<file path="src/rtl/zx_mem_mapper.sv">
`default_nettype none
// ============================================================================
// Module   : zx_mem_mapper
// Brief    : Spectrum 128-class memory mapper. Holds the 7FFD/DFFD paging
//            registers, maps CPU addresses onto physical ROM/RAM banks and
//            stretches external RAM cycles with a programmable nWAIT burst.
// Revision : 1.0 - initial release
// ============================================================================
module zx_mem_mapper #(
    parameter int RAM_BANKS   = 8,
    parameter int ROM_PAGES   = 2,
    parameter int EXT_LATENCY = 2
) (
    input  logic                              clk_cpu,
    input  logic                              nreset,
    input  logic [15:0]                       A,
    input  logic [7:0]                        D,
    input  logic                              nMREQ,
    input  logic                              nIORQ,
    input  logic                              nRD,
    input  logic                              nWR,
    output logic [$clog2(ROM_PAGES)+13:0]     rom_addr,
    output logic [$clog2(RAM_BANKS)+13:0]     ram_addr,
    output logic                              rom_cs,
    output logic                              ram_cs,
    output logic                              ram_we,
    output logic                              scr_bank,
    output logic                              nWAIT,
    output logic                              locked,
    output logic [7:0]                        page_reg
);

    localparam int RB = $clog2(RAM_BANKS);
    localparam int RP = $clog2(ROM_PAGES);

    localparam logic [1:0]    c_IDLE = 2'd0;
    localparam logic [1:0]    c_WAIT = 2'd1;
    localparam logic [1:0]    c_HOLD = 2'd2;

    localparam logic          c_HAS_WAIT = (EXT_LATENCY > 0);
    localparam logic [2:0]    c_LOAD     = (EXT_LATENCY > 0) ? 3'(EXT_LATENCY - 1) : 3'd0;
    localparam logic [RB-1:0] c_BANK5    = RB'(5);
    localparam logic [RB-1:0] c_BANK2    = RB'(2);

    logic [7:0]    r_page_reg;
    logic [3:0]    r_ext_reg;
    logic          r_io_wr_q;
    logic          r_ram_cs_q;
    logic [1:0]    r_state;
    logic [1:0]    w_state_nxt;
    logic [2:0]    r_cnt;
    logic [2:0]    w_cnt_nxt;

    logic          w_io_wr;
    logic          w_io_wr_rise;
    logic          w_dffd_sel;
    logic          w_7ffd_sel;
    logic          w_ram_cs;
    logic [RB-1:0] w_c000_bank;
    logic [RB-1:0] w_bank;
    logic [RP-1:0] w_rom_page;
    logic          w_unused_ext;

    // Bus decode. An OUT is taken only on the first cycle io_wr is seen high,
    // so a write strobe stretched over several clocks captures exactly once.
    assign w_io_wr      = !nIORQ && !nWR && nRD;
    assign w_io_wr_rise = w_io_wr && !r_io_wr_q;
    assign w_dffd_sel   = (A[15:13] == 3'b110) && !A[1];
    assign w_7ffd_sel   = !A[15] && !A[1] && !w_dffd_sel;

    assign w_ram_cs = !nMREQ && (A[15:14] != 2'b00);
    assign ram_cs   = w_ram_cs;
    assign rom_cs   = !nMREQ && (A[15:14] == 2'b00);
    assign ram_we   = w_ram_cs && !nWR && nRD;

    assign page_reg = r_page_reg;
    assign scr_bank = r_page_reg[3];
    assign locked   = r_page_reg[5];

    // Not every ext_reg bit has a consumer in every configuration.
    assign w_unused_ext = &{1'b0, r_ext_reg};

    // C000 bank: ext_reg supplies the bank bits above the three 7FFD bits.
    generate
        if (RB > 3) begin : g_bank_ext
            assign w_c000_bank = {r_ext_reg[RB-4:0], r_page_reg[2:0]};
        end else begin : g_bank_base
            assign w_c000_bank = r_page_reg[2:0];
        end
    endgenerate

    // ROM page: ext_reg[3] becomes the upper page bit on four-page systems.
    generate
        if (RP == 2) begin : g_rom4
            assign w_rom_page = {r_ext_reg[3], r_page_reg[4]};
        end else begin : g_rom2
            assign w_rom_page = r_page_reg[4];
        end
    endgenerate

    // Select the physical RAM bank for the addressed 16K slot.
    always_comb begin
        case (A[15:14])
            2'b01:   w_bank = c_BANK5;
            2'b10:   w_bank = c_BANK2;
            default: w_bank = w_c000_bank;
        endcase
    end

    assign ram_addr = {w_bank, A[13:0]};
    assign rom_addr = {w_rom_page, A[13:0]};

    // Paging registers and edge-detect history; frozen once the lock bit is set.
    always_ff @(posedge clk_cpu or negedge nreset) begin
        if (!nreset) begin
            r_page_reg <= 8'h00;
            r_ext_reg  <= 4'h0;
            r_io_wr_q  <= 1'b0;
            r_ram_cs_q <= 1'b0;
        end else begin
            r_io_wr_q  <= w_io_wr;
            r_ram_cs_q <= w_ram_cs;
            if (w_io_wr_rise && !r_page_reg[5]) begin
                if (w_dffd_sel) begin
                    r_ext_reg <= D[3:0];
                end else if (w_7ffd_sel) begin
                    r_page_reg <= D;
                end
            end
        end
    end

    // Wait generator state and down-counter.
    always_ff @(posedge clk_cpu or negedge nreset) begin
        if (!nreset) begin
            r_state <= c_IDLE;
            r_cnt   <= 3'd0;
        end else begin
            r_state <= w_state_nxt;
            r_cnt   <= w_cnt_nxt;
        end
    end

    // Next state: one burst per RAM cycle, re-armed only after ram_cs drops.
    always_comb begin
        w_state_nxt = r_state;
        w_cnt_nxt   = r_cnt;
        case (r_state)
            c_IDLE: begin
                if (c_HAS_WAIT && w_ram_cs && !r_ram_cs_q) begin
                    w_state_nxt = c_WAIT;
                    w_cnt_nxt   = c_LOAD;
                end
            end
            c_WAIT: begin
                if (r_cnt == 3'd0) begin
                    w_state_nxt = c_HOLD;
                end else begin
                    w_cnt_nxt = r_cnt - 3'd1;
                end
            end
            c_HOLD: begin
                if (!w_ram_cs) begin
                    w_state_nxt = c_IDLE;
                end
            end
            default: w_state_nxt = c_IDLE;
        endcase
    end

    // Wait output: low only while counting down.
    always_comb begin
        nWAIT = 1'b1;
        if (r_state == c_WAIT) begin
            nWAIT = 1'b0;
        end
    end

endmodule
`default_nettype wire
</file>
<file path="config.mk">
export PLATFORM = asap7
export DESIGN_NAME = zx_mem_mapper
export DESIGN_NICKNAME = d
export VERILOG_FILES = /design/src/rtl/zx_mem_mapper.sv
export SDC_FILE = /design/constraint.sdc
export NUM_CORES = 1
export LEC_CHECK = 0
export BUFFER_PORTS_ARGS = -buffer_cell BUFx2_ASAP7_75t_R
export CAP_MARGIN = 20
export CORE_AREA = 1 1 6.2 7.7
export CORNER = TC
export CTS_CLUSTER_SIZE = 12
export DETAILED_ROUTE_END_ITERATION = 6
export DIE_AREA = 0 0 7.2 8.7
export GPL_TIMING_DRIVEN = 0
export PLACE_DENSITY = 0.88
export SYNTH_ARGS = -nofsm -noshare
export SYNTH_HDL_FRONTEND = slang
export SYNTH_SLANG_ARGS = --single-unit
</file>
<file path="constraint.sdc">
# times in ps, capacitances in fF
create_clock -name clk_cpu -period 264 [get_ports clk_cpu]
set_input_delay 13.2 -clock clk_cpu [delete_from_list [all_inputs] [get_ports clk_cpu]]
set_output_delay 13.2 -clock clk_cpu [all_outputs]
set_load 2 [all_outputs]
</file>
==> results of run 1 <==
==> report_power, final <==
group	internal, W	leakage [nW]	switching (W)
Sequential	0.0000647	2.76	0.00000696
Clock	0.0000154	0.273	0.0000202
Combinational	0.0000394	15.0	0.0000349
Total	0.000119	18.0	0.0000620
==> stage by stage <==
step                      utilization (%)  instances  worst slack (ps)  total power (W)  hold slack [ps]
after floorplan                         -        126              44.5         0.000123            -7.96
after global placement               60.4        236              36.1         0.000144             22.2
after detailed placement             60.4        236              36.1         0.000145             22.8
after CTS                            64.2        253              30.8         0.000183             2.49
after global routing                 64.2        253              22.3         0.000189             2.70
final                                64.2        253              31.3         0.000181             3.86
==> logic make-up after synthesis <==
family                   Yosys count
AO/OA/AOI/OAI                     15
flip-flops                        15
AND/OR/NAND/NOR                   24
buffers and inverters             54
adder cells (fa/ha/maj)            3
other                              1
==> cell type report <==
type	instances	area (um^2)	area share [%]
clock buffers	4	0.292	1.37
multi-input cells	42	4.24	19.9
repair buffers	75	5.47	25.6
plain buffers	33	2.67	12.5
well taps	48	1.40	6.56
tie cells	15	0.656	3.08
flip-flops and latches	15	5.69	26.7
inverters	21	0.919	4.31
==> critical path: cells and delay by family, from the launching register on <==
kind	cells	cell delay (ps)
compound gates	1	23
buf+inv	2	45
flops	1	73
simple gates	3	74
==> per-layer routing <==
layer / wire length (um) / track usage, % / up-vias
M7: 0 / 0 / -
M6: 0 / 0 / 0
M5: 35 / 4.35 / 0
M4: 48 / 5.03 / 43
M3: 135 / 11.7 / 93
M2: 83 / 9.68 / 577
M1: - / - / 486
==> worst paths after layout <==
path	from	endpoint	slack, ps	cells after the start
max	page_reg[5]$_DFFE_PN0P_	page_reg[7]$_DFFE_PN0P_	31	6
min	D[5]	page_reg[5]$_DFFE_PN0P_	4	4
max reg2reg	page_reg[5]$_DFFE_PN0P_	page_reg[7]$_DFFE_PN0P_	31	6
min reg2reg	page_reg[5]$_DFFE_PN0P_	page_reg[5]$_DFFE_PN0P_	60	1
max in group asynchronous	nreset	page_reg[1]$_DFFE_PN0P_	239	3
min in group asynchronous	nreset	r_cnt[0]$_DFFE_PN0P_	4	3
==> placed cells by master (no fill, tap or decap) <==
| master | n |
|---|---|
| BUFx2_ASAP7_75t_R | 110 |
| INVx1_ASAP7_75t_R | 21 |
| DFFASRHQNx1_ASAP7_75t_R | 15 |
| TIEHIx1_ASAP7_75t_R | 15 |
| NAND2x1_ASAP7_75t_R | 10 |
| OA21x2_ASAP7_75t_R | 9 |
| OR3x1_ASAP7_75t_R | 4 |
| AND3x1_ASAP7_75t_R | 3 |
| AND2x2_ASAP7_75t_R | 3 |
| MAJx2_ASAP7_75t_R | 2 |
| AO21x1_ASAP7_75t_R | 2 |
| MAJx3_ASAP7_75t_R | 1 |
| OA211x2_ASAP7_75t_R | 1 |
| OR2x2_ASAP7_75t_R | 1 |
| OR5x1_ASAP7_75t_R | 1 |
| BUFx6f_ASAP7_75t_R | 1 |
| BUFx12f_ASAP7_75t_R | 1 |
| AO32x1_ASAP7_75t_R | 1 |
| AOI211x1_ASAP7_75t_R | 1 |
| OAI21x1_ASAP7_75t_R | 1 |
| OR4x1_ASAP7_75t_R | 1 |
| NAND3x1_ASAP7_75t_R | 1 |
==> timing repair <==
item / CTS / global route
hold endpoints to repair: 25 / 0
setup endpoints to repair: 0 / 0
hold buffers: 13 / 0
==> results.txt, run 1 <==
----------------------------------------------------
[Final layout]
  Fillers ... 188
  Number of antenna cells inserted ... 0
  Layout area overhead ... 57.3%
  Max FFs per register ... 8
  Ratio of cells with drive above 1 in the final layout ... a little over three fifths
  Post-route design area ... 21.3 um^2
  Final net count ... 236

[Clock tree]
  Count of buffers added by post-CTS timing repair for setup ... 0
  Number of cells upsized or downsized after cts ... 0
  Clock insertion delay at the later pin of the skew report ... 42 ps
  Reg clk slew, reported paths ... roughly 25 ps
  Max clock buf depth ... 2
  H-Tree Level Count ... 1
  Clock sink count ... 15
  TritonCTS buffer count ... 3
  CTS tree ... done
  CTS Root Buffer Type ... BUFx2_ASAP7_75t_R

[Critical path]
  Capturing element type of the critical path ... register
  Nature of the critical path startpoint ... register
  Worst Setup Path Type ... reg -> reg
  Critical Path RT ... 291 ps
  Critical-path cell with the highest stage delay ... DFFASRHQNx1_ASAP7_75t_R
  Max FO, Critical Path ... 10
  Most used cell, CP ... NAND2x1_ASAP7_75t_R
  Critical path arrival ... roughly 260 ps
  Maximum single-stage delay on the critical path ... 73 ps
  Cell Chain, Critical Path ... NAND2x1 > OR5x1 > BUFx6f > BUFx12f > NAND2x1 > OA21x2

[Timing]
  Post-route clock period utilization ... 88.1%
  Final Setup Violations ... 0
  Number of hold violations in the final report ... 0
  Final min period ... 233 ps
  Worst clock skew on the final layout ... 3.23 ps
  Worst Max-Slew Pin Slew ... approximately 67 ps
  RSZ-0062 raised after global routing ... no
  Setup_tns ... 0 ps
  Worst max-slew margin expressed relative to the limit ... about four fifths
  Maximum achievable frequency ... between 4 and 5 GHz
  Final Slew Violations ... 0

[Min path]
  Path class of the lowest-slack min-delay path ... in -> reg

[Yosys]
  Count of cell types in the netlist ... 22
  Most frequently used cell type in the post-synthesis netlist ... BUFx2_ASAP7_75t_R
  Fraction of the mapped netlist area in simple logic gates ... around 16%
  Compound-cell area share of the yosys netlist ... a little under an eighth
  Cells after synthesis ... 112
  Biggest area consumer among synthesized cells ... DFFASRHQNx1_ASAP7_75t_R
  Proportion of netlist area held by the largest area contributor ... 41.9%
  Async SR Flop Fraction ... 100%
  Area contributors post-synth ... DFFASRHQNx1_ASAP7_75t_R 42%, BUFx2_ASAP7_75t_R 17%, INVx1_ASAP7_75t_R 6.8%
  Post-synthesis register bit count ... 15
  Mapped Area ... 13.6 um^2
  Main combinational cell family by area after synthesis ... buffers and inverters
  Number of warning messages in the yosys log ... 1
  Xor/xnor share of the synthesized area ... 0%
  Average cell area after synthesis ... 0.121 um^2
  Leading register cell type out of synthesis ... DFFASRHQNx1_ASAP7_75t_R
  Area share of fa/ha/maj cells after synthesis ... 3.01%
  Ranking of synthesized cells by instance count ... 31 x BUFx2_ASAP7_75t_R, 21 x INVx1_ASAP7_75t_R, 15 x DFFASRHQNx1_ASAP7_75t_R
  Seq/Total Area, Yosys ... a little over two fifths

[Place]
  HPWL after DPL ... 258 um
  Post-detailed-placement cell area ... 20.1 um^2
  Routability congestion estimate ... 0.497
  Count of buffers inserted at the top-level ports ... 62

[Drt]
  Number of vias per cell after detailed routing ... 4.74
  Wire length reported by the detailed router ... 303 um
  Pre-Repair DR Iteration Count ... 2
  Vias ... around 1200
  Antenna viol nets, final ... 0
  Initial DRC count ... 3
  Routed wire per std cell ... 1.20 um
  Remaining design rule violation count ... 0

[Floorplan]
  Placeable core region ... 33.2 um^2
  Die Area ... 62.6 um^2
  Width of the die ... 7.20 um
  Die height ... 8.70 um
  Number of rows created at floorplan ... 24
  I/O pin count ... 76
  Effective utilization at floorplan ... between 40% and 50%

[Power]
  Leakage component of the power ... approximately 18 nW
  Maximum vdd ir drop ... 4300 uV
  Cell Pwr Density ... 8510 mW/mm^2

[Global routing]
  GRT Overall Usage ... 6.19%
  Pin count of the biggest net entering global routing ... 16
  Gr ovfl total ... 0
  Via count of the first global-routing pass ... 1291
  Global-route wire length before repair ... between 400 and 500 um

[Run status]
  Result of the run ... finished clean

[Flow run]
  Number of max-capacitance violations reported ... 0

----------------------------------------------------
Note: power is estimated with default switching activity, not from simulation.
==> inputs of run 2 (changes only) <==
--- a/config.mk
+++ b/config.mk
@@ -9,3 +9,5 @@
 export CAP_MARGIN = 20
-export CORE_AREA = 1 1 6.2 7.7
+export CELL_PAD_IN_SITES_DETAIL_PLACEMENT = 1
+export CELL_PAD_IN_SITES_GLOBAL_PLACEMENT = 1
+export CORE_AREA = 1 1 7.2 8.9
 export CORNER = TC
@@ -13,3 +15,3 @@
 export DETAILED_ROUTE_END_ITERATION = 6
-export DIE_AREA = 0 0 7.2 8.7
+export DIE_AREA = 0 0 8.2 9.9
 export GPL_TIMING_DRIVEN = 0
==> constraint.sdc (replaced) <==
# times in ps, capacitances in fF
create_clock -name clk_cpu -period 264 [get_ports clk_cpu]
set_input_delay 52.8 -clock clk_cpu [delete_from_list [all_inputs] [get_ports clk_cpu]]
set_output_delay 52.8 -clock clk_cpu [all_outputs]
set_load 2 [all_outputs]
==> run 2 against run 1 <==
  * Power fell by 1.1%
  * Design area fell by 3.3%
  * Via count fell by 2.7%
  * Largest cell class unchanged
  * Clock-buffer cell count did not move
  * Sequential power rose by 0.6%
==> results.txt, run 2 (synthesized netlist as in run 1, its figures left out) <==
----------------------------------------------------
[Run status]
  Result of the run ... finished clean

[Clock tree]
  CTS tree ... done
  Count of buffers added by post-CTS timing repair for setup ... 0 (unchanged)
  Clock insertion delay at the later pin of the skew report ... 42 ps (about the same)
  Reg clk slew, reported paths ... 27 ps (+2 ps)
  H-Tree Level Count ... 1 (unchanged)
  CTS Root Buffer Type ... BUFx2_ASAP7_75t_R
  Max clock buf depth ... 2 (unchanged)
  CTS Hold Bufs ... 0 (-13)
  Clock sink count ... 15 (unchanged)
  TritonCTS buffer count ... 3 (unchanged)
  Number of cells upsized or downsized after cts ... 0 (unchanged)

[Floorplan]
  Die Area ... 81.2 um^2 (+30%)
  Effective utilization at floorplan ... 29.1% (-12 points)
  Die height ... 9.90 um (+14%)
  Number of rows created at floorplan ... 28 (+17%)
  Placeable core region ... 46.5 um^2 (+40%)
  Width of the die ... 8.20 um (+14%)
  I/O pin count ... 76 (unchanged)

[Final layout]
  Post-route design area ... 20.6 um^2 (-3.3%)
  Final net count ... 223 (-5.5%)
  Most common cell after layout, fill and taps aside ... BUFx2_ASAP7_75t_R
  Max FFs per register ... 8 (unchanged)
  Layout area overhead ... 52.0%
  Number of antenna cells inserted ... 0 (unchanged)
  Top library cells by usage in the layout, fill and taps aside ... 97 x BUFx2_ASAP7_75t_R, 21 x INVx1_ASAP7_75t_R, 15 x DFFASRHQNx1_ASAP7_75t_R, 15 x TIEHIx1_ASAP7_75t_R, 10 x NAND2x1_ASAP7_75t_R
  Ratio of cells with drive above 1 in the final layout ... 60.4% (-2.5 points)

[Timing]
  Worst Max-Slew Pin Slew ... 67.3 ps (-0.118 ps)
  RSZ-0062 raised after global routing ... no
  Final Slew Violations ... 0 (unchanged)
  Maximum achievable frequency ... 3.96 GHz (-7.9%)
  Worst max-slew margin expressed relative to the limit ... 79.0% (about the same)
  Number of hold violations in the final report ... 0 (unchanged)
  Setup_tns ... 0 ps (unchanged)
  Post-route clock period utilization ... 95.7% (+7.5 points)
  Final Setup Violations ... 0 (unchanged)
  Worst clock skew on the final layout ... 2.46 ps (-0.772 ps)
  Final min period ... 253 ps (+19.9 ps)

[Power]
  Cell Pwr Density ... 8710 mW/mm^2 (+2.3%)
  Leakage component of the power ... 17.1 nW (-5.1%)
  Power after layout ... 0.000180 W (-1.1%)
  Maximum vdd ir drop ... 1350 uV (-69%)

[Drt]
  Initial DRC count ... 11 (+8)
  Antenna viol nets, final ... 0 (unchanged)
  Routed wire per std cell ... 1.35 um (+13%)
  Pre-Repair DR Iteration Count ... 2 (unchanged)
  Number of vias per cell after detailed routing ... 4.71 (-0.71%)
  Remaining design rule violation count ... 0 (unchanged)
  Vias ... 1167 (-2.7%)
  Wire length reported by the detailed router ... 336 um (+11%)

[Global routing]
  Pin count of the biggest net entering global routing ... 16 (unchanged)
  GRT Overall Usage ... 5.21% (-0.99 points)
  Via count of the first global-routing pass ... 1217 (-5.7%)
  Global-route wire length before repair ... 531 um (+6.4%)
  Gr ovfl total ... 0 (unchanged)

[Place]
  Routability congestion estimate ... 0.501 (+0.80%)
  Count of buffers inserted at the top-level ports ... 62 (unchanged)
  Post-detailed-placement cell area ... 20.3 um^2 (+1.2%)
  HPWL after DPL ... 300 um (+16%)

[Critical path]
  Critical path arrival ... 200 ps (-59 ps)
  Critical Path RT ... 211 ps (-79 ps)
  Capturing element type of the critical path ... output pin
  Worst Setup SP ... r_state[0]$_DFFE_PN0P_
  Nature of the critical path startpoint ... register
  Start of the worst register-to-register path ... page_reg[5]$_DFFE_PN0P_
  Worst Setup Path Type ... reg -> out
  Max FO, Critical Path ... 6 (-4)

[Flow run]
  Number of max-capacitance violations reported ... 0 (unchanged)

[Min path]
  Path class of the lowest-slack min-delay path ... in -> async

----------------------------------------------------
[run 2: cell types whose count changed in the layout (fill, tap and decap cells not counted), sizes merged]
cell	before	now
BUF	112	99
[run 2: per-stage QoR]
step           worst slack, ps  utilization, %  hold slack, ps  instances
2_1_floorplan             44.5               -            31.6        126
3_3_place_gp              15.1            43.7            60.8        244
3_5_place_dp              13.8            43.7            61.4        244
4_1_cts                   10.1            44.3            10.7        248
5_1_grt                   1.72            44.3            9.36        248
6_report                  11.4            44.3            10.0        248
[run 2: worst max-delay path, cell delays in order (launching register included)]
cell and delay, ps:
DFFASRHQNx1_ASAP7_75t_R 76, INVx1_ASAP7_75t_R 15, AND2x2_ASAP7_75t_R 29, INVx1_ASAP7_75t_R 13
BUFx2_ASAP7_75t_R 23
[run 2: final cells by class]
| cell class | instances | area [um^2] |
|---|---|---|
| buffer | 33 | 2.67 |
| clock buffer | 4 | 0.292 |
| fill | 337 | 25.9 |
| inverter | 21 | 0.919 |
| multi-input combinational | 42 | 4.24 |
| sequential | 15 | 5.69 |
| tap | 56 | 1.63 |
| tie | 15 | 0.656 |
| timing repair buffer | 62 | 4.52 |
[run 2: power breakdown]
group | leakage, nW | switching, W | internal, W
Sequential | 2.76 | 0.00000732 | 0.0000647
Clock | 0.273 | 0.0000206 | 0.0000154
Combinational | 14.1 | 0.0000345 | 0.0000370
[run 2: worst paths after layout]
kind                                                end  slack, ps  cells past startpoint
worst min-delay path               r_cnt[1]$_DFFE_PN0P_         10                      1
worst max register to register  page_reg[7]$_DFFE_PN0P_         31                      6
max in group asynchronous       page_reg[7]$_DFFE_PN0P_        232                      1
min in group clk_cpu            page_reg[5]$_DFFE_PN0P_         25                      3
worst min register to register  page_reg[5]$_DFFE_PN0P_         60                      1
worst max-delay path                              nWAIT         11                      4
[run 2: routing by layer]
layer	wire length (um)	part of all wire [%]	vias to the layer above	global-route usage, %
M7	0	0	-	0
M6	0	0	0	0
M5	35	10	0	4.30
M4	54	16	39	3.53
M3	148	44	93	9.93
M2	98	29	575	8.20
M1	-	-	460	-
==> inputs of run 3 (changes only) <==
- REMOVE_ABC_BUFFERS: default -> 1
==> run 3 against run 2 <==
  * Setup slack improved by 11 ps
  * Clock-buffer cell count did not move
  * Power fell by 8.8%
  * Via count fell by 24%
  * Critical endpoint unchanged
  * Combinational power fell by 19%
  * Cell count fell by 23%
  * Die area did not move
  * Non-clock buffer count fell by 58
  * Largest cell class is now sequential cells
==> results.txt, run 3 (synthesized netlist as in run 1, its figures left out) <==
----------------------------------------------------
[Place]
  HPWL after DPL ... 230 um (-23%)
  Post-detailed-placement cell area ... 15.8 um^2 (-22%)
  Inst Count DP ... 185 (-24%)
  Count of buffers inserted at the top-level ports ... 36 (-42%)
  Routability congestion estimate ... 0.513 (+2.3%)

[Clock tree]
  Clock sink count ... 15 (unchanged)
  CTS Root Buffer Type ... BUFx2_ASAP7_75t_R
  CTS tree ... done
  H-Tree Level Count ... 1 (unchanged)
  Max clock buf depth ... 2 (unchanged)
  Clock insertion delay at the later pin of the skew report ... 42 ps (about the same)
  TritonCTS buffer count ... 3 (unchanged)
  Reg clk slew, reported paths ... 26 ps (about the same)

[Timing]
  Final Setup Violations ... 0 (unchanged)
  Final min period ... 242 ps (-10.9 ps)
  RSZ-0062 raised after global routing ... no
  Hold Worst Slack ... 9.65 ps (-0.362 ps)
  Worst Max-Slew Pin Slew ... 68.0 ps (+0.731 ps)
  Worst max-slew margin expressed relative to the limit ... 78.8% (-0.23 points)
  Number of hold violations in the final report ... 0 (unchanged)
  Setup_tns ... 0 ps (unchanged)
  Final Slew Violations ... 0 (unchanged)
  Post-route clock period utilization ... 91.6% (-4.1 points)
  Maximum achievable frequency ... 4.14 GHz (+4.5%)
  Worst clock skew on the final layout ... 2.87 ps (+0.413 ps)

[Critical path]
  Critical path arrival ... 189 ps (-11 ps)
  Critical Path RT ... 211 ps (about the same)
  Max FO, Critical Path ... 6 (unchanged)
  Critical-path cell with the highest stage delay ... DFFASRHQNx1_ASAP7_75t_R
  Cell Chain, Critical Path ... INVx1 > AND2x2 > INVx1 > BUFx2
  Buf+Inv Stages, Crit Path ... 3 (unchanged)
  Most used cell, CP ... INVx1_ASAP7_75t_R
  Nature of the critical path startpoint ... register
  Capturing element type of the critical path ... output pin
  Cell family with the largest share of critical-path delay ... flip-flops
  Maximum single-stage delay on the critical path ... 68 ps (-8 ps)
  Worst Setup Path Type ... reg -> out

[Final layout]
  Ratio of cells with drive above 1 in the final layout ... 44.0% (-16 points)
  Most common cell after layout, fill and taps aside ... BUFx2_ASAP7_75t_R
  Post-route design area ... 16.2 um^2 (-22%)
  Max FFs per register ... 8 (unchanged)
  Number of antenna cells inserted ... 0 (unchanged)
  Cell Count, Final, Fillers Out ... 190 (-23%)
  Top library cells by usage in the layout, fill and taps aside ... 40 x BUFx2_ASAP7_75t_R, 21 x INVx1_ASAP7_75t_R, 15 x DFFASRHQNx1_ASAP7_75t_R, 15 x TIEHIx1_ASAP7_75t_R, 10 x NAND2x1_ASAP7_75t_R
  Layout area overhead ... 19.1%
  Final net count ... 165 (-26%)

[Floorplan]
  Width of the die ... 8.20 um (unchanged)
  Number of rows created at floorplan ... 28 (unchanged)
  Effective utilization at floorplan ... 29.1% (unchanged)
  Die Area ... 81.2 um^2 (unchanged)
  I/O pin count ... 76 (unchanged)
  Die height ... 9.90 um (unchanged)
  Placeable core region ... 46.5 um^2 (unchanged)

[Power]
  Comb pwr share ... 35.2% (-4.6 points)
  Seq pwr share ... 43.1% (+3.0 points)
  Net Switching ... 0.0000550 W (-12%)
  Cell internal pwr ... 0.000109 W (-7.1%)
  Cell Pwr Density ... 10100 mW/mm^2 (+16%)
  Maximum vdd ir drop ... 1520 uV (+13%)
  Net switching fraction of the power ... 33.6% (-1.2 points)
  Fraction of power consumed by the clock network ... 21.7% (+1.6 points)
  Leakage component of the power ... 11.9 nW (-30%)

[Drt]
  Wire length reported by the detailed router ... 274 um (-18%)
  Routed length on M3 ... 114 um (-23%)
  Remaining design rule violation count ... 0 (unchanged)
  Top metal layer carrying routed signals ... M6
  M2 layer wirelength in the final routing ... 78 um (-20%)
  DR WL M4 ... 43 um (-20%)
  Number of vias per cell after detailed routing ... 4.68 (-0.57%)
  Routed wire per std cell ... 1.44 um (+6.4%)
  Pre-Repair DR Iteration Count ... 2 (unchanged)
  Vias ... 889 (-24%)
  Initial DRC count ... 27 (+16)
  Antenna viol nets, final ... 0 (unchanged)

[Global routing]
  Global-route wire length before repair ... 446 um (-16%)
  Gr ovfl total ... 0 (unchanged)
  Via count of the first global-routing pass ... 997 (-18%)
  GRT Overall Usage ... 4.38% (-0.83 points)
  Pin count of the biggest net entering global routing ... 16 (unchanged)

[Min path]
  Path class of the lowest-slack min-delay path ... in -> async

[Run status]
  Result of the run ... finished clean

[Flow run]
  Number of max-capacitance violations reported ... 0 (unchanged)

----------------------------------------------------
-- run 3: power by group through the flow --
| stage | combinational (W) | sequential [W] | clock (W) |
|---|---|---|---|
| 2_1_floorplan | 0.0000395 | 0.0000726 | 0 |
| 3_3_place_gp | 0.0000544 | 0.0000733 | 0 |
| 3_5_place_dp | 0.0000545 | 0.0000734 | 0 |
| 4_1_cts | 0.0000548 | 0.0000716 | 0.0000363 |
| 6_report | 0.0000576 | 0.0000706 | 0.0000355 |
| 5_1_grt | 0.0000613 | 0.0000713 | 0.0000386 |
-- run 3: layout make-up --
cell class                      instances  area, um^2
Fill cell                             288        30.4
Multi-Input combinational cell         42        4.26
Sequential cell                        15        5.69
Clock buffer                            4       0.292
Tie cell                               15       0.656
Inverter                               21       0.919
Timing Repair Buffer                   37        2.71
Tap cell                               56        1.63
-- run 3: path summary, 6_finish.rpt --
kind,slack (ps),to,from,depth (start not counted)
worst min register to register,59,page_reg[5]$_DFFE_PN0P_,page_reg[5]$_DFFE_PN0P_,1
worst max register to register,24,page_reg[2]$_DFFE_PN0P_,page_reg[5]$_DFFE_PN0P_,4
worst max-delay path,22,nWAIT,r_state[0]$_DFFE_PN0P_,4
min in group clk_cpu,25,page_reg[5]$_DFFE_PN0P_,D[5],3
worst min-delay path,10,page_reg[4]$_DFFE_PN0P_,nreset,1
max in group asynchronous,234,r_ram_cs_q$_DFF_PN0_,nreset,1
-- run 3: worst register-to-register path, stage delays in order, from the launching register on --
cell	delay, ps
DFFASRHQNx1_ASAP7_75t_R	73
NAND2x1_ASAP7_75t_R	14
OR5x2_ASAP7_75t_R	88
NAND2x1_ASAP7_75t_R	25
OA21x2_ASAP7_75t_R	24
-- run 3: repair_timing --
| action | 4_1_cts | 5_1_grt |
|---|---|---|
| setup buffers | 0 | 1 |
| hold buffers | 0 | 0 |
| setup endpoints to repair | 0 | 8 |
| gates resized for setup | 0 | 1 |
-- run 3: routing by layer --
metal	up-vias	GRT usage, %
M1	344	-
M2	432	7.22
M3	51	7.72
M4	38	3.63
M5	24	1.89
M6	0	2.36
M7	-	0
-- run 3: stage by stage --
step | power [W] | setup WS (ps) | util (%)
floorplan | 0.000112 | 27.8 | -
global placement | 0.000128 | -9.87 | 33.9
detailed placement | 0.000128 | -12.5 | 33.9
CTS | 0.000163 | 3.86 | 34.5
global route | 0.000171 | 10.4 | 34.7
finish | 0.000164 | 22.3 | 34.7
